## src/rtl/axi_lite_master_if.sv

```systemverilog
// Command/response handshake and AXI4-Lite master bus bundle for axi_lite_master.
// The master modport is the DUT view; the slave modport is the environment view.
interface axi_lite_master_if #(
  parameter int unsigned ADDR_WIDTH = 32,
  parameter int unsigned DATA_WIDTH = 32
);
  localparam int unsigned STRB_WIDTH = DATA_WIDTH / 8;

  logic                  CMD_VALID;
  logic                  CMD_READY;
  logic                  CMD_WRITE;
  logic [ADDR_WIDTH-1:0] CMD_ADDR;
  logic [DATA_WIDTH-1:0] CMD_WDATA;
  logic [STRB_WIDTH-1:0] CMD_WSTRB;

  logic                  RSP_VALID;
  logic                  RSP_READY;
  logic                  RSP_WRITE;
  logic [DATA_WIDTH-1:0] RSP_RDATA;
  logic [1:0]            RSP_RESP;

  logic [ADDR_WIDTH-1:0] M_AXIL_AWADDR;
  logic                  M_AXIL_AWVALID;
  logic                  M_AXIL_AWREADY;
  logic [DATA_WIDTH-1:0] M_AXIL_WDATA;
  logic [STRB_WIDTH-1:0] M_AXIL_WSTRB;
  logic                  M_AXIL_WVALID;
  logic                  M_AXIL_WREADY;
  logic [1:0]            M_AXIL_BRESP;
  logic                  M_AXIL_BVALID;
  logic                  M_AXIL_BREADY;

  logic [ADDR_WIDTH-1:0] M_AXIL_ARADDR;
  logic                  M_AXIL_ARVALID;
  logic                  M_AXIL_ARREADY;
  logic [DATA_WIDTH-1:0] M_AXIL_RDATA;
  logic [1:0]            M_AXIL_RRESP;
  logic                  M_AXIL_RVALID;
  logic                  M_AXIL_RREADY;

  modport master (
    input  CMD_VALID, CMD_WRITE, CMD_ADDR, CMD_WDATA, CMD_WSTRB,
    output CMD_READY,
    output RSP_VALID, RSP_WRITE, RSP_RDATA, RSP_RESP,
    input  RSP_READY,
    output M_AXIL_AWADDR, M_AXIL_AWVALID,
    input  M_AXIL_AWREADY,
    output M_AXIL_WDATA, M_AXIL_WSTRB, M_AXIL_WVALID,
    input  M_AXIL_WREADY,
    input  M_AXIL_BRESP, M_AXIL_BVALID,
    output M_AXIL_BREADY,
    output M_AXIL_ARADDR, M_AXIL_ARVALID,
    input  M_AXIL_ARREADY,
    input  M_AXIL_RDATA, M_AXIL_RRESP, M_AXIL_RVALID,
    output M_AXIL_RREADY
  );

  modport slave (
    output CMD_VALID, CMD_WRITE, CMD_ADDR, CMD_WDATA, CMD_WSTRB,
    input  CMD_READY,
    input  RSP_VALID, RSP_WRITE, RSP_RDATA, RSP_RESP,
    output RSP_READY,
    input  M_AXIL_AWADDR, M_AXIL_AWVALID,
    output M_AXIL_AWREADY,
    input  M_AXIL_WDATA, M_AXIL_WSTRB, M_AXIL_WVALID,
    output M_AXIL_WREADY,
    output M_AXIL_BRESP, M_AXIL_BVALID,
    input  M_AXIL_BREADY,
    input  M_AXIL_ARADDR, M_AXIL_ARVALID,
    output M_AXIL_ARREADY,
    output M_AXIL_RDATA, M_AXIL_RRESP, M_AXIL_RVALID,
    input  M_AXIL_RREADY
  );
endinterface

```

## src/rtl/axi_lite_master.sv

```systemverilog
// Single-outstanding AXI4-Lite master: turns one command into one AXI write or read
// and returns the response on a valid/ready channel, counting completed transfers.
module axi_lite_master #(
  parameter int unsigned ADDR_WIDTH = 32,
  parameter int unsigned DATA_WIDTH = 32
) (
  input  logic              ACLK,
  input  logic              ARESET,
  axi_lite_master_if.master bus,
  output logic [15:0]       WR_COUNT,
  output logic [15:0]       RD_COUNT,
  output logic              BUSY
);
  localparam int unsigned STRB_WIDTH = DATA_WIDTH / 8;
  localparam int unsigned CNT_WIDTH  = 16;

  typedef enum logic [2:0] {
    IDLE    = 3'd0,
    WR_AW_W = 3'd1,
    WR_B    = 3'd2,
    RD_AR   = 3'd3,
    RD_R    = 3'd4,
    RSP     = 3'd5
  } state_t;

  state_t                r_state;
  state_t                w_next_state;

  logic                  r_cmd_ready;
  logic                  r_write;
  logic [ADDR_WIDTH-1:0] r_addr;
  logic [DATA_WIDTH-1:0] r_wdata;
  logic [STRB_WIDTH-1:0] r_wstrb;
  logic                  r_aw_done;
  logic                  r_w_done;
  logic [DATA_WIDTH-1:0] r_rdata;
  logic [1:0]            r_resp;
  logic [CNT_WIDTH-1:0]  r_wr_count;
  logic [CNT_WIDTH-1:0]  r_rd_count;

  logic w_awvalid;
  logic w_wvalid;
  logic w_bready;
  logic w_arvalid;
  logic w_rready;
  logic w_rsp_valid;
  logic w_busy;

  logic w_cmd_acc;
  logic w_aw_hs;
  logic w_w_hs;
  logic w_b_hs;
  logic w_ar_hs;
  logic w_r_hs;
  logic w_rsp_hs;

  assign w_cmd_acc = bus.CMD_VALID & r_cmd_ready;
  assign w_aw_hs   = w_awvalid & bus.M_AXIL_AWREADY;
  assign w_w_hs    = w_wvalid & bus.M_AXIL_WREADY;
  assign w_b_hs    = w_bready & bus.M_AXIL_BVALID;
  assign w_ar_hs   = w_arvalid & bus.M_AXIL_ARREADY;
  assign w_r_hs    = w_rready & bus.M_AXIL_RVALID;
  assign w_rsp_hs  = w_rsp_valid & bus.RSP_READY;

  // State register; reset forces IDLE without a clock edge.
  always_ff @(posedge ACLK or posedge ARESET) begin
    if (ARESET) begin
      r_state <= IDLE;
    end else begin
      r_state <= w_next_state;
    end
  end

  always_comb begin
    w_next_state = r_state;
    case (r_state)
      IDLE:    if (w_cmd_acc) w_next_state = bus.CMD_WRITE ? WR_AW_W : RD_AR;
      WR_AW_W: if ((r_aw_done | w_aw_hs) & (r_w_done | w_w_hs)) w_next_state = WR_B;
      WR_B:    if (w_b_hs) w_next_state = RSP;
      RD_AR:   if (w_ar_hs) w_next_state = RD_R;
      RD_R:    if (w_r_hs) w_next_state = RSP;
      RSP:     if (w_rsp_hs) w_next_state = IDLE;
      default: w_next_state = IDLE;
    endcase
  end

  // Handshake outputs decode from registered state only, never from a READY.
  always_comb begin
    w_awvalid   = 1'b0;
    w_wvalid    = 1'b0;
    w_bready    = 1'b0;
    w_arvalid   = 1'b0;
    w_rready    = 1'b0;
    w_rsp_valid = 1'b0;
    w_busy      = 1'b1;
    case (r_state)
      IDLE:    w_busy = 1'b0;
      WR_AW_W: begin
        w_awvalid = ~r_aw_done;
        w_wvalid  = ~r_w_done;
      end
      WR_B:    w_bready    = 1'b1;
      RD_AR:   w_arvalid   = 1'b1;
      RD_R:    w_rready    = 1'b1;
      RSP:     w_rsp_valid = 1'b1;
      default: w_busy      = 1'b1;
    endcase
  end

  // Command capture, per-channel completion flags, response capture and counters.
  always_ff @(posedge ACLK or posedge ARESET) begin
    if (ARESET) begin
      r_cmd_ready <= 1'b0;
      r_write     <= 1'b0;
      r_addr      <= '0;
      r_wdata     <= '0;
      r_wstrb     <= '0;
      r_aw_done   <= 1'b0;
      r_w_done    <= 1'b0;
      r_rdata     <= '0;
      r_resp      <= '0;
      r_wr_count  <= '0;
      r_rd_count  <= '0;
    end else begin
      r_cmd_ready <= (w_next_state == IDLE);
      case (r_state)
        IDLE: begin
          if (w_cmd_acc) begin
            r_write   <= bus.CMD_WRITE;
            r_addr    <= bus.CMD_ADDR;
            r_wdata   <= bus.CMD_WDATA;
            r_wstrb   <= bus.CMD_WSTRB;
            r_aw_done <= 1'b0;
            r_w_done  <= 1'b0;
          end
        end
        WR_AW_W: begin
          if (w_aw_hs) r_aw_done <= 1'b1;
          if (w_w_hs)  r_w_done  <= 1'b1;
        end
        WR_B: begin
          if (w_b_hs) begin
            r_resp     <= bus.M_AXIL_BRESP;
            r_rdata    <= '0;
            r_wr_count <= r_wr_count + CNT_WIDTH'(1);
          end
        end
        RD_R: begin
          if (w_r_hs) begin
            r_resp     <= bus.M_AXIL_RRESP;
            r_rdata    <= bus.M_AXIL_RDATA;
            r_rd_count <= r_rd_count + CNT_WIDTH'(1);
          end
        end
        default: ;
      endcase
    end
  end

  assign bus.CMD_READY      = r_cmd_ready;
  assign bus.RSP_VALID      = w_rsp_valid;
  assign bus.RSP_WRITE      = r_write;
  assign bus.RSP_RDATA      = r_rdata;
  assign bus.RSP_RESP       = r_resp;
  assign bus.M_AXIL_AWADDR  = r_addr;
  assign bus.M_AXIL_AWVALID = w_awvalid;
  assign bus.M_AXIL_WDATA   = r_wdata;
  assign bus.M_AXIL_WSTRB   = r_wstrb;
  assign bus.M_AXIL_WVALID  = w_wvalid;
  assign bus.M_AXIL_BREADY  = w_bready;
  assign bus.M_AXIL_ARADDR  = r_addr;
  assign bus.M_AXIL_ARVALID = w_arvalid;
  assign bus.M_AXIL_RREADY  = w_rready;
  assign WR_COUNT           = r_wr_count;
  assign RD_COUNT           = r_rd_count;
  assign BUSY               = w_busy;
endmodule

```

## src/flat_wrapper.sv

```systemverilog
// flat-port wrapper written by rule: the top's interface ports become plain ports
module axi_lite_master_flat 
#(
  parameter int unsigned ADDR_WIDTH = 32,
  parameter int unsigned DATA_WIDTH = 32
)
  (ACLK, ARESET, WR_COUNT, RD_COUNT, BUSY, bus_CMD_VALID, bus_CMD_WRITE, bus_CMD_ADDR, bus_CMD_WDATA, bus_CMD_WSTRB, bus_CMD_READY, bus_RSP_VALID, bus_RSP_WRITE, bus_RSP_RDATA, bus_RSP_RESP, bus_RSP_READY, bus_M_AXIL_AWADDR, bus_M_AXIL_AWVALID, bus_M_AXIL_AWREADY, bus_M_AXIL_WDATA, bus_M_AXIL_WSTRB, bus_M_AXIL_WVALID, bus_M_AXIL_WREADY, bus_M_AXIL_BRESP, bus_M_AXIL_BVALID, bus_M_AXIL_BREADY, bus_M_AXIL_ARADDR, bus_M_AXIL_ARVALID, bus_M_AXIL_ARREADY, bus_M_AXIL_RDATA, bus_M_AXIL_RRESP, bus_M_AXIL_RVALID, bus_M_AXIL_RREADY);
  axi_lite_master_if #(.ADDR_WIDTH(ADDR_WIDTH), .DATA_WIDTH(DATA_WIDTH)) bus_i ();
  input  logic ACLK;
  input  logic ARESET;
  output logic [15:0] WR_COUNT;
  output logic [15:0] RD_COUNT;
  output logic BUSY;
  input wire logic [$bits(bus_i.CMD_VALID)-1:0] bus_CMD_VALID;
  input wire logic [$bits(bus_i.CMD_WRITE)-1:0] bus_CMD_WRITE;
  input wire logic [$bits(bus_i.CMD_ADDR)-1:0] bus_CMD_ADDR;
  input wire logic [$bits(bus_i.CMD_WDATA)-1:0] bus_CMD_WDATA;
  input wire logic [$bits(bus_i.CMD_WSTRB)-1:0] bus_CMD_WSTRB;
  output wire logic [$bits(bus_i.CMD_READY)-1:0] bus_CMD_READY;
  output wire logic [$bits(bus_i.RSP_VALID)-1:0] bus_RSP_VALID;
  output wire logic [$bits(bus_i.RSP_WRITE)-1:0] bus_RSP_WRITE;
  output wire logic [$bits(bus_i.RSP_RDATA)-1:0] bus_RSP_RDATA;
  output wire logic [$bits(bus_i.RSP_RESP)-1:0] bus_RSP_RESP;
  input wire logic [$bits(bus_i.RSP_READY)-1:0] bus_RSP_READY;
  output wire logic [$bits(bus_i.M_AXIL_AWADDR)-1:0] bus_M_AXIL_AWADDR;
  output wire logic [$bits(bus_i.M_AXIL_AWVALID)-1:0] bus_M_AXIL_AWVALID;
  input wire logic [$bits(bus_i.M_AXIL_AWREADY)-1:0] bus_M_AXIL_AWREADY;
  output wire logic [$bits(bus_i.M_AXIL_WDATA)-1:0] bus_M_AXIL_WDATA;
  output wire logic [$bits(bus_i.M_AXIL_WSTRB)-1:0] bus_M_AXIL_WSTRB;
  output wire logic [$bits(bus_i.M_AXIL_WVALID)-1:0] bus_M_AXIL_WVALID;
  input wire logic [$bits(bus_i.M_AXIL_WREADY)-1:0] bus_M_AXIL_WREADY;
  input wire logic [$bits(bus_i.M_AXIL_BRESP)-1:0] bus_M_AXIL_BRESP;
  input wire logic [$bits(bus_i.M_AXIL_BVALID)-1:0] bus_M_AXIL_BVALID;
  output wire logic [$bits(bus_i.M_AXIL_BREADY)-1:0] bus_M_AXIL_BREADY;
  output wire logic [$bits(bus_i.M_AXIL_ARADDR)-1:0] bus_M_AXIL_ARADDR;
  output wire logic [$bits(bus_i.M_AXIL_ARVALID)-1:0] bus_M_AXIL_ARVALID;
  input wire logic [$bits(bus_i.M_AXIL_ARREADY)-1:0] bus_M_AXIL_ARREADY;
  input wire logic [$bits(bus_i.M_AXIL_RDATA)-1:0] bus_M_AXIL_RDATA;
  input wire logic [$bits(bus_i.M_AXIL_RRESP)-1:0] bus_M_AXIL_RRESP;
  input wire logic [$bits(bus_i.M_AXIL_RVALID)-1:0] bus_M_AXIL_RVALID;
  output wire logic [$bits(bus_i.M_AXIL_RREADY)-1:0] bus_M_AXIL_RREADY;
  assign bus_i.CMD_VALID = bus_CMD_VALID;
  assign bus_i.CMD_WRITE = bus_CMD_WRITE;
  assign bus_i.CMD_ADDR = bus_CMD_ADDR;
  assign bus_i.CMD_WDATA = bus_CMD_WDATA;
  assign bus_i.CMD_WSTRB = bus_CMD_WSTRB;
  assign bus_CMD_READY = bus_i.CMD_READY;
  assign bus_RSP_VALID = bus_i.RSP_VALID;
  assign bus_RSP_WRITE = bus_i.RSP_WRITE;
  assign bus_RSP_RDATA = bus_i.RSP_RDATA;
  assign bus_RSP_RESP = bus_i.RSP_RESP;
  assign bus_i.RSP_READY = bus_RSP_READY;
  assign bus_M_AXIL_AWADDR = bus_i.M_AXIL_AWADDR;
  assign bus_M_AXIL_AWVALID = bus_i.M_AXIL_AWVALID;
  assign bus_i.M_AXIL_AWREADY = bus_M_AXIL_AWREADY;
  assign bus_M_AXIL_WDATA = bus_i.M_AXIL_WDATA;
  assign bus_M_AXIL_WSTRB = bus_i.M_AXIL_WSTRB;
  assign bus_M_AXIL_WVALID = bus_i.M_AXIL_WVALID;
  assign bus_i.M_AXIL_WREADY = bus_M_AXIL_WREADY;
  assign bus_i.M_AXIL_BRESP = bus_M_AXIL_BRESP;
  assign bus_i.M_AXIL_BVALID = bus_M_AXIL_BVALID;
  assign bus_M_AXIL_BREADY = bus_i.M_AXIL_BREADY;
  assign bus_M_AXIL_ARADDR = bus_i.M_AXIL_ARADDR;
  assign bus_M_AXIL_ARVALID = bus_i.M_AXIL_ARVALID;
  assign bus_i.M_AXIL_ARREADY = bus_M_AXIL_ARREADY;
  assign bus_i.M_AXIL_RDATA = bus_M_AXIL_RDATA;
  assign bus_i.M_AXIL_RRESP = bus_M_AXIL_RRESP;
  assign bus_i.M_AXIL_RVALID = bus_M_AXIL_RVALID;
  assign bus_M_AXIL_RREADY = bus_i.M_AXIL_RREADY;
  axi_lite_master #(.ADDR_WIDTH(ADDR_WIDTH), .DATA_WIDTH(DATA_WIDTH)) u_core (.ACLK(ACLK), .ARESET(ARESET), .bus(bus_i), .WR_COUNT(WR_COUNT), .RD_COUNT(RD_COUNT), .BUSY(BUSY));
endmodule
```

## config.mk

```make
export PLATFORM = ihp-sg13g2
export DESIGN_NAME = axi_lite_master_flat
export DESIGN_NICKNAME = d
export VERILOG_FILES = /design/src/rtl/axi_lite_master_if.sv /design/src/rtl/axi_lite_master.sv /design/src/flat_wrapper.sv
export SDC_FILE = /design/constraint.sdc
export NUM_CORES = 1
export LEC_CHECK = 0
export BUFFER_PORTS_ARGS = -buffer_cell sg13g2_buf_2
export CORE_AREA = 18 18 164 167
export DETAILED_ROUTE_END_ITERATION = 12
export DIE_AREA = 0 0 182 185
export PLACE_DENSITY = 0.86
export SYNTH_ARGS = -nofsm -noshare
export SYNTH_HDL_FRONTEND = slang
export SYNTH_SLANG_ARGS = --single-unit
```

## constraint.sdc

```tcl
create_clock -name ACLK -period 4.1 [get_ports ACLK]
set_input_delay 0.205 -clock ACLK [delete_from_list [all_inputs] [get_ports ACLK]]
set_output_delay 0.205 -clock ACLK [all_outputs]
set_load 0.05 [all_outputs]
```

==> results of run 1 <==
## placed cells by master (no fill, tap or decap), drive strengths merged
cell,instances
and3,2
nand3b,2
nand3,16
nor2b,4
inv,21
nor3,4
nand4,9
xnor2,29
a21o,1
and4,4
dfrbpq,141
a221oi,2
o21ai,33
or2,3
buf,389
a22oi,2
nor2,8
and2,4
nand2,77
xor2,3
nand2b,2
nor4,2
mux2,74
a21oi,2
## cells by family after synthesis
group	after synthesis
compound gates	40
flops	141
xor+xnor	32
simple gates	137
mux	74
buf+inv	67
## report_power, final
| group | switching [W] | internal (W) |
|---|---|---|
| combinational | 0.00168 | 0.000745 |
| sequential | 0.000250 | 0.00264 |
| clock | 0.000491 | 0.00116 |
| total | 0.00242 | 0.00454 |
## metrics by stage
step | power (W) | instance area [um2]
5_1_grt | 0.00720 | 14900
2_1_floorplan | 0.00463 | 10900
3_3_place_gp | 0.00526 | 13300
6_report | 0.00696 | 14900
3_5_place_dp | 0.00532 | 13300
4_1_cts | 0.00699 | 14900
## area by class of cell
class / instances / area [um2]
Sequential cell: 141 / 6910
Fill cell: 892 / 6540
Multi-Input combinational cell: 283 / 3380
Timing Repair Buffer: 340 / 2990
Clock buffer: 49 / 1500
Clock inverter: 13 / 70.8
Inverter: 8 / 43.5
## worst max-delay path, stage by stage (launching register included)
cell and delay (ns):
dfrbpq_1 0.27, nor3_2 0.10, nand3_1 0.06, buf_1 0.17
buf_1 0.23, buf_1 0.20, buf_1 0.21, buf_1 0.27
mux2_1 0.23
## metal layers
layer   up-vias  GRT usage [%]  routed length (um)
Metal1     2414              -                   -
Metal2     2116           24.1               13000
Metal3       43           16.8               12400
Metal4        0         0.0684                 266
Metal5        -              0                   0
## state kept, by name, summed over array words and instances, names as in the netlist
| name | flops |
|---|---|
| u_core.r_w_done | 1 |
| u_core.bus.M_AXIL_ARADDR | 32 |
| u_core.bus.RSP_WRITE | 1 |
| u_core.r_state | 3 |
| u_core.bus.RSP_RDATA | 32 |
| u_core.bus.RSP_RESP | 2 |
| u_core.bus.CMD_READY | 1 |
| u_core.bus.M_AXIL_WSTRB | 4 |
| u_core.bus.M_AXIL_WDATA | 32 |
| u_core.r_aw_done | 1 |
| u_core.RD_COUNT | 16 |
| u_core.WR_COUNT | 16 |
## worst max-delay path by stage
stage	startpoint	end	cells after the start	slack (ns)
after CTS	u_core.r_state[2]	u_core.bus.M_AXIL_ARADDR[4]	8	2.23
after global routing	u_core.r_state[2]	u_core.bus.M_AXIL_ARADDR[31]	8	2.09
after floorplan	ARESET	u_core.RD_COUNT[0]	1	1.28
after detailed placement	u_core.r_state[2]	u_core.bus.M_AXIL_ARADDR[11]	8	2.25
after global placement	u_core.r_state[2]	u_core.bus.M_AXIL_ARADDR[31]	8	2.39
final	u_core.r_state[2]	u_core.bus.M_AXIL_ARADDR[4]	8	2.24
==> results.md, run 1 <==
* Final Wtd Congestion at about 0.66
* Outcome: finished with violations
* GR Overflow Total at 0
* Yosys reg bits at 141
* Initial core utilization at 51.0%
* Mapped cell area at 10,900 um2
* Routed WL at 25,600 um
* Main combinational cell family by area after synthesis: multiplexers
* Netlist cell types at 30
* Vias at 4,573
* Post-synthesis mux area share at 12.3%
* Count leader, synth: dfrbpq_1
* P per Cell Area at 467 nW/um2
* Post-route setup slack at 2.24 ns
* Worst R2R Path Depth at 8
* I/O Buffers at 288
* Min-Delay Endpoint: u_core.bus.RSP_RDATA[2]
* DP Worst Slack at 2.25 ns
* Initial DRC Count at ~190
* Num rows at 39
* P_leak at roughly 550 nW
* First-pass GRT wire length at 37,800 um
* Setup Crit Path Kind: register to register
* Final period util at 45.4%
* Number of global-route vias before repair at 4,960
* Routed WL per cell at a little over 30 um
* Hold_buf cts at 0
* Setup crit end kind: register
* Max-fanout violation count at 1
* Chip width at 182 um
* Dpl hpwl at 20,600 um
* CTS root buf: buf_8
* Inserted Clock Buffers at 49
* Final setup vio count at 0
* Io pins at about 290
* Largest net degree at the start of global routing at 17
* Yosys top cell by area: dfrbpq_1
* Crit path max fanout at 8
* Post-CTS resize count at 0
* Pre-antenna DRT Iters at 4
* # placed instances at 772
* Yosys top cell area share at 63.2%
* Syn avg cell area at 22.2 um2
* Worst hold margin at 0.0190 ns
* Post-synthesis xor/xnor area fraction at 4.25%
* Startpoint type of the worst setup path: register
* Die area at 33,700 um2
* Least-Margin Pin Slew at roughly 0.31 ns
* Reg2Reg Launch Point: u_core.r_state[2]
* FF-to-FF End: u_core.bus.M_AXIL_ARADDR[4]
* Hold Startpoint: bus_M_AXIL_RDATA[2]
* H-tree depth at 5
* Die H at between 150 and 200 um
* RSZ-0062 raised after global routing: false
* Post-layout util at 69.5%
* Initial antenna violation count at 0
* Fin crit period at 1.86 ns
* Final cell count without fillers at around 830
* Clock slew at reported path FFs at 0.03 ns
* Worst vdd ir at approximately 7.7 mV
* Worst reg-to-reg setup slack at 2.24 ns
* Compound-Gate Fraction of Synth Area at 3.49%
* Setup_tns at 0 ns
* Routed vias/inst at 5.48
* Simple-Gate Fraction of Synth Area at 10.9%
* CTS tree: built
* Synth-to-layout area growth at 36.4%
* GRT Total Usage at 10.0%
* Failing checks: fanout limit
* Req. time, crit path at about 4.3 ns
* DRC at 0
* Seq/Total Area, Yosys at 63.2%
* Max-slew violation count at 0
* Rel. slew slack at 87.6%
* WP data arrival at roughly 2.1 ns
* N_taps at 0
* Synthesized Nets at 605
* Worst Hold Class: input pin to register
* Commonest cells post-synth: 141 x dfrbpq_1, 77 x nand2_1, 73 x mux2_1, 37 x buf_1, 33 x o21ai_1
* Top FF cell, synth: dfrbpq_1
* CTS max path bufs at 3
* # nets final at 937
* Share of post-route cells with drive strength above 1 at 41.2%
* Final clock skew at around 0.0095 ns
* Postcts setup bufs at 0
* Clk Latency, worst-skew pair at 0.36 ns
* Final Hold Fails at 0
* Max Fclk at 537 MHz
* Ant diodes at 0
* CTS sink cnt at 141
* Synth Warn # at 1
* Max-cap violations at 0
* Mapped Cells at 491
* Core area at between 20,000 and 25,000 um2
* Antenna-violating nets left at 0
* Largest cells by area after synthesis: dfrbpq_1 63%, mux2_1 12%, nand2_1 5.1%
* Min-Delay Path Depth at 3
(Power assumes the default switching activity.)
==> run 2: changes to the inputs <==
- CORE_AREA: 18 18 164 167 -> 18 18 177 180
- DIE_AREA: 0 0 182 185 -> 0 0 195 198
- PLACE_DENSITY: 0.86 -> 0.77
- clock period: 4.1 -> 1.5 ns (I/O delays scaled with it)
==> results.md, run 2 (synthesis gave the netlist of run 1 again) <==
* Final period util at 90.0%
* Hold Startpoint: bus_CMD_VALID (was bus_M_AXIL_RDATA[2])
* GR Overflow Total at 0 (unchanged)
* Dpl hpwl at 20,300 um (was 20,600 um)
* Setup Crit Path Kind: register to output port (was register to register)
* I/O Buffers at 288 (unchanged)
* N_taps at 0 (unchanged)
* # placed instances at 786 (was 772)
* Clock slew at reported path FFs at 0.02 ns (was 0.03 ns)
* Postcts setup bufs at 0 (unchanged)
* Clk Latency, worst-skew pair at 0.37 ns (was 0.36 ns)
* P_leak at 706 nW (was 551 nW)
* Final cell count without fillers at 959 (was 834)
* Max-cap violations at 0 (unchanged)
* Min-Delay Endpoint: u_core.r_state[0] (was u_core.bus.RSP_RDATA[2])
* Max Fclk at 741 MHz
* DP Worst Slack at 0.172 ns (was 2.25 ns)
* CTS root buf: buf_8 (unchanged)
* P per Cell Area at 1150 nW/um2 (was 467 nW/um2)
* H-tree depth at 5 (unchanged)
* Setup_tns at 0 ns (unchanged)
* CTS tree: built (unchanged)
* Startpoint type of the worst setup path: register (unchanged)
* Routed WL at 31,600 um (was 25,600 um)
* Worst reg-to-reg setup slack at 0.17 ns (was 2.24 ns)
* Inserted Clock Buffers at 49 (unchanged)
* CP peak stage delay at 0.24 ns (was 0.27 ns)
* WP data arrival at 1.27 ns (was 2.10 ns)
* Die area at 38,600 um2 (was 33,700 um2)
* Die H at 198 um (was 185 um)
* Synth-to-layout area growth at 54.4% (was 36.4%)
* CTS sink cnt at 141 (unchanged)
* Outcome: finished with violations (unchanged)
* Antenna-violating nets left at 0 (unchanged)
* Rel. slew slack at 84.7% (was 87.6%)
* Reg2Reg Launch Point: u_core.r_state[1] (was u_core.r_state[2])
* Ant diodes at 0 (unchanged)
* Failing checks: fanout limit (unchanged)
* Worst R2R Path Depth at 5 (was 8)
* Final setup vio count at 0 (unchanged)
* Initial antenna violation count at 0 (unchanged)
* Min-Delay Path Depth at 4 (was 3)
* Crit path max fanout at 8 (unchanged)
* Final Wtd Congestion at 0.623 (was 0.662)
* Num rows at 42 (was 39)
* Initial DRC Count at 262 (was 186)
* Most frequent cells in the layout: 299 x buf_2, 141 x dfrbpq_1, 111 x dlygate4sd3_1, 77 x nand2_1, 73 x mux2_1 (was 288 x buf_2, 141 x dfrbpq_1, 77 x nand2_1, 73 x mux2_1, 52 x buf_1)
* Share of post-route cells with drive strength above 1 at 37.5% (was 41.2%)
* Core area at 25,100 um2 (was 21,400 um2)
* Number of global-route vias before repair at 5,607 (was 4,960)
* Fin crit period at 1.35 ns
* Chip width at 195 um (was 182 um)
* Pre-antenna DRT Iters at 4 (unchanged)
* DRC at 0 (unchanged)
* Final clock skew at 0.0144 ns (was 0.00952 ns)
* Worst vdd ir at 16.5 mV (was 7.70 mV)
* Setup crit end kind: output port (was register)
* CP max-delay cell: dfrbpq_1 (unchanged)
* GRT Total Usage at 10.8% (was 10.0%)
* Routed vias/inst at 5.60 (was 5.48)
* Max-fanout violation count at 1 (unchanged)
* # nets final at 1,062 (was 937)
* CTS max path bufs at 3 (unchanged)
* CP delay by family, top: buffers and inverters (unchanged)
* Final Hold Fails at 0 (unchanged)
* Routed WL per cell at 33.0 um (was 30.7 um)
* Worst path bufs/invs at 2 (was 5)
* Max-slew violation count at 0 (unchanged)
* RSZ-0062 raised after global routing: false (unchanged)
* Largest net degree at the start of global routing at 17 (unchanged)
* Req. time, crit path at 1.42 ns (was 4.34 ns)
* Post-route setup slack at 0.150 ns (was 2.24 ns)
* Crit-path cells: nand2b_2 > nor2_2 > buf_1 > buf_2 (was nor3_2 > nand3_1 > buf_1 > buf_1 > buf_1 > buf_1 > buf_1 > mux2_1)
* Worst Hold Class: input pin to register (unchanged)
* First-pass GRT wire length at 46,200 um (was 37,800 um)
* FF-to-FF End: u_core.RD_COUNT[14] (was u_core.bus.M_AXIL_ARADDR[4])
* Least-Margin Pin Slew at 0.384 ns (was 0.311 ns)
* Vias at 5,374 (was 4,573)
* Commonest non-fill, non-tap cell in the layout: buf_2 (unchanged)
* Io pins at 289 (unchanged)
* Initial core utilization at 43.4% (was 51.0%)
[run 2: how the worst max path moves through the flow]
stage / cells after the start / startpoint / endpoint / slack, ns
after floorplan: 5 / u_core.RD_COUNT[5] / u_core.RD_COUNT[14] / 0.29
after global placement: 5 / u_core.r_state[1] / u_core.RD_COUNT[14] / 0.21
after detailed placement: 5 / u_core.r_state[1] / u_core.RD_COUNT[14] / 0.17
after CTS: 4 / u_core.r_state[1] / bus_M_AXIL_RREADY / 0.05
after global routing: 4 / u_core.r_state[1] / bus_M_AXIL_RREADY / 0.05
final: 4 / u_core.r_state[1] / bus_M_AXIL_RREADY / 0.15
[run 2: worst register-to-register path: stages (launching register included)]
cell      delay (ns)
dfrbpq_1        0.24
nand2b_2        0.19
nor4_2          0.36
buf_2           0.19
nand4_1         0.12
xnor2_1         0.11
[run 2: layout make-up]
type                    instances  area [um2]
repair buffers                465        4960
flip-flops and latches        141        6910
inverters                       8        49.0
clock buffers                  49        1500
multi-input cells             283        3390
clock inverters                13        70.8
fillers                      1037        8280
[run 2: routing by layer]
metal | GRT usage (%) | routed length, um
Metal2 | 27.0 | 16500
Metal3 | 17.0 | 14200
Metal4 | 0.336 | 965
Metal5 | 0 | 0
[run 2: per-stage QoR]
stage | util [%] | hold WS (ns) | power [W] | area (um2)
CTS | 67.1 | 0.0297 | 0.0193 | 16900
finish | 67.1 | 0.0449 | 0.0195 | 16900
detailed placement | 53.6 | 0.248 | 0.0145 | 13500
global placement | 53.6 | 0.246 | 0.0145 | 13500
floorplan | - | 0.180 | 0.0126 | 10900
global route | 67.1 | 0.0307 | 0.0201 | 16900
[run 2: repair_timing]
| item | 4_1_cts | 5_1_grt |
|---|---|---|
| hold buffers | 111 | 0 |
| endpoints found under the setup margin | 0 | 1 |
| endpoints found under the hold margin | 112 | 0 |
| gates resized for setup | 0 | 1 |
[run 2: power breakdown]
group	internal, W	switching (W)
clock	0.00318	0.00139
sequential	0.00720	0.000701
combinational	0.00225	0.00475
total	0.0126	0.00684
==> run 3: changes to the inputs <==
- CELL_PAD_IN_SITES_DETAIL_PLACEMENT: not set -> 1
- CELL_PAD_IN_SITES_GLOBAL_PLACEMENT: not set -> 2
- CORE_AREA: 18 18 177 180 -> 18 18 214 217
- DIE_AREA: 0 0 195 198 -> 0 0 232 235
- PLACE_DENSITY: 0.77 -> not set
- PLACE_DENSITY_LB_ADDON: not set -> 0.1
==> results.md, run 3 (synthesis gave the netlist of run 1 again) <==
* Seq. cell area at 6910 um2 (unchanged)
* Pre-antenna DRT Iters at 4 (unchanged)
* Die H at 235 um (was 198 um)
* Hold Startpoint: bus_CMD_VALID (unchanged)
* Combinational fraction of design power at 36.0% (was 35.9%)
* Setup Crit Path Kind: register to output port (unchanged)
* Routed WL at 30,100 um (was 31,600 um)
* Final Wtd Congestion at 0.609 (was 0.623)
* Dpl hpwl at 23,000 um (was 20,300 um)
* Number of global-route vias before repair at 5,888 (was 5,607)
* Routed wl Metal3 at 14,500 um (was 14,200 um)
* # placed instances at 784 (was 786)
* Switching Fraction at 34.4% (was 35.1%)
* Num rows at 52 (was 42)
* CTS tree: built (unchanged)
* Max-fanout violation count at 1 (unchanged)
* Startpoint type of the worst setup path: register (unchanged)
* Max-slew violation count at 0 (unchanged)
* GR Overflow Total at 0 (unchanged)
* Initial DRC Count at 172 (was 262)
* P per Cell Area at 1140 nW/um2 (was 1150 nW/um2)
* P_leak at 1420 nW (was 706 nW)
* Setup_tns at 0 ns (unchanged)
* Worst vdd ir at 12.3 mV (was 16.5 mV)
* Final clock skew at 0.00580 ns (was 0.0144 ns)
* Failing checks: fanout limit (unchanged)
* H-tree depth at 5 (unchanged)
* Clk Latency, worst-skew pair at 0.37 ns (about the same)
* Setup crit end kind: output port (unchanged)
* Worst reg-to-reg setup slack at 0.20 ns (was 0.17 ns)
* Antenna-violating nets left at 0 (unchanged)
* DRC at 0 (unchanged)
* Outcome: finished with violations (unchanged)
* CTS root buf: buf_8 (unchanged)
* Max-cap violations at 0 (unchanged)
* Fill cells at 2,483 (was 1,037)
* Rel. slew slack at 87.6% (was 84.7%)
* Final Hold Fails at 0 (unchanged)
* P_sw at 0.00666 W (was 0.00684 W)
* Req. time, crit path at 1.42 ns (about the same)
* Share of post-route cells with drive strength above 1 at 38.4% (was 37.5%)
* Final period util at 91.8% (was 90.0%)
* Reg2Reg Launch Point: u_core.r_state[1] (unchanged)
* P_int at 0.0127 W (was 0.0126 W)
* Vias at 5,041 (was 5,374)
* Final cell count without fillers at 959 (unchanged)
* N_taps at 0 (unchanged)
* Inserted Clock Buffers at 49 (unchanged)
* Fin crit period at 1.38 ns (was 1.35 ns)
* Die area at 54,500 um2 (was 38,600 um2)
* Io pins at 289 (unchanged)
* Sequential share of power at 40.6% (about the same)
* WP data arrival at 1.30 ns (was 1.27 ns)
* Max Fclk at 726 MHz (was 741 MHz)
* Largest net degree at the start of global routing at 17 (unchanged)
* Most frequent cells in the layout: 305 x buf_2, 141 x dfrbpq_1, 111 x dlygate4sd3_1, 77 x nand2_1, 73 x mux2_1 (was 299 x buf_2, 141 x dfrbpq_1, 111 x dlygate4sd3_1, 77 x nand2_1, 73 x mux2_1)
* FF-to-FF End: u_core.RD_COUNT[10] (was u_core.RD_COUNT[14])
* CTS sink cnt at 141 (unchanged)
* Clock slew at reported path FFs at 0.02 ns (about the same)
* WL Metal4 at 125 um (was 965 um)
* GRT Total Usage at 7.33% (was 10.8%)
* # nets final at 1,062 (unchanged)
* Worst Hold Class: input pin to register (unchanged)
* WL Metal2 at 15,400 um (was 16,500 um)
* Crit path max fanout at 8 (unchanged)
* CTS max path bufs at 3 (unchanged)
* Commonest non-fill, non-tap cell in the layout: buf_2 (unchanged)
* Min-Delay Endpoint: u_core.r_state[0] (unchanged)
* First-pass GRT wire length at 45,100 um (was 46,200 um)
* Routed vias/inst at 5.26 (was 5.60)
* Initial core utilization at 28.4% (was 43.4%)
* Area of the multi-input gates at 3390 um2 (unchanged)
* Least-Margin Pin Slew at 0.311 ns (was 0.384 ns)
* Final setup vio count at 0 (unchanged)
* Core area at 38,400 um2 (was 25,100 um2)
* Critical path origin: u_core.r_state[0] (was u_core.r_state[1])
* Min-Delay Path Depth at 4 (unchanged)
* Initial antenna violation count at 0 (unchanged)
* Worst R2R Path Depth at 5 (unchanged)
* Ant diodes at 0 (unchanged)
* Routed WL per cell at 31.4 um (was 33.0 um)
* Clk pwr share at 23.4% (was 23.5%)
* I/O Buffers at 288 (unchanged)
* Chip width at 232 um (was 195 um)
* Synth-to-layout area growth at 54.9% (was 54.4%)
* RSZ-0062 raised after global routing: false (unchanged)
run 3: cell count changes in the layout (fill, tap and decap cells not counted):
cell / previous run / this run
buf_4: 2 / 1
buf_8: 34 / 37
buf_1: 52 / 44
buf_2: 299 / 305
run 3: worst max-delay path by stage:
stage,to,cells after the start
6_report,bus_M_AXIL_AWVALID,5
5_1_grt,bus_M_AXIL_AWVALID,5
4_1_cts,bus_M_AXIL_RREADY,5
3_5_place_dp,u_core.bus.RSP_RDATA[10],6
3_3_place_gp,u_core.bus.RSP_RDATA[14],6
2_1_floorplan,u_core.RD_COUNT[14],5
run 3: power groups by stage:
| stage | registers (W) | clock network [W] | logic [W] |
|---|---|---|---|
| 2_1_floorplan | 0.0101 | 0 | 0.00254 |
| 3_3_place_gp | 0.00785 | 0 | 0.00677 |
| 3_5_place_dp | 0.00788 | 0 | 0.00680 |
| 4_1_cts | 0.00786 | 0.00464 | 0.00702 |
| 5_1_grt | 0.00800 | 0.00481 | 0.00733 |
| 6_report | 0.00785 | 0.00453 | 0.00695 |
run 3: routing by layer:
layer	part of all wire (%)	vias to the layer above	GRT usage, %
Metal5	0	-	0
Metal3	48	14	12.4
Metal4	0.42	0	0.113
Metal2	51	2349	17.3
Metal1	-	2678	-
run 3: final cells by class:
class / instances / area share (%)
clock buffers: 49 / 8.89
clock inverters: 13 / 0.418
inverters: 8 / 0.289
multi-input cells: 283 / 20.0
flip-flops and latches: 141 / 40.8
repair buffers: 465 / 29.6
run 3: stage by stage:
step / hold slack [ns] / util [%] / worst slack [ns] / area [um2] / total power, W
after CTS: 0.0213 / 44.0 / 0.0159 / 16900 / 0.0195
after detailed placement: 0.248 / 35.2 / 0.188 / 13500 / 0.0147
after global routing: 0.0273 / 44.1 / 0.0100 / 16900 / 0.0201
after floorplan: 0.180 / - / 0.287 / 10900 / 0.0126
final: 0.0423 / 44.1 / 0.123 / 16900 / 0.0193
after global placement: 0.248 / 35.2 / 0.225 / 13500 / 0.0146
run 3: critical path, cell delays in order (launching register included):
cell and delay (ns):
dfrbpq_1 0.20, buf_2 0.15, inv_1 0.09, nor3_2 0.18, nor2b_1 0.15, buf_2 0.16
run 3: timing repair:
action | in CTS | in global routing
setup buffers | 0 | 2
hold buffers | 111 | 0
resized for setup | 2 | 0
pin swaps | 0 | 2
endpoints found under the hold margin | 112 | 0
endpoints found under the setup margin | 1 | 3
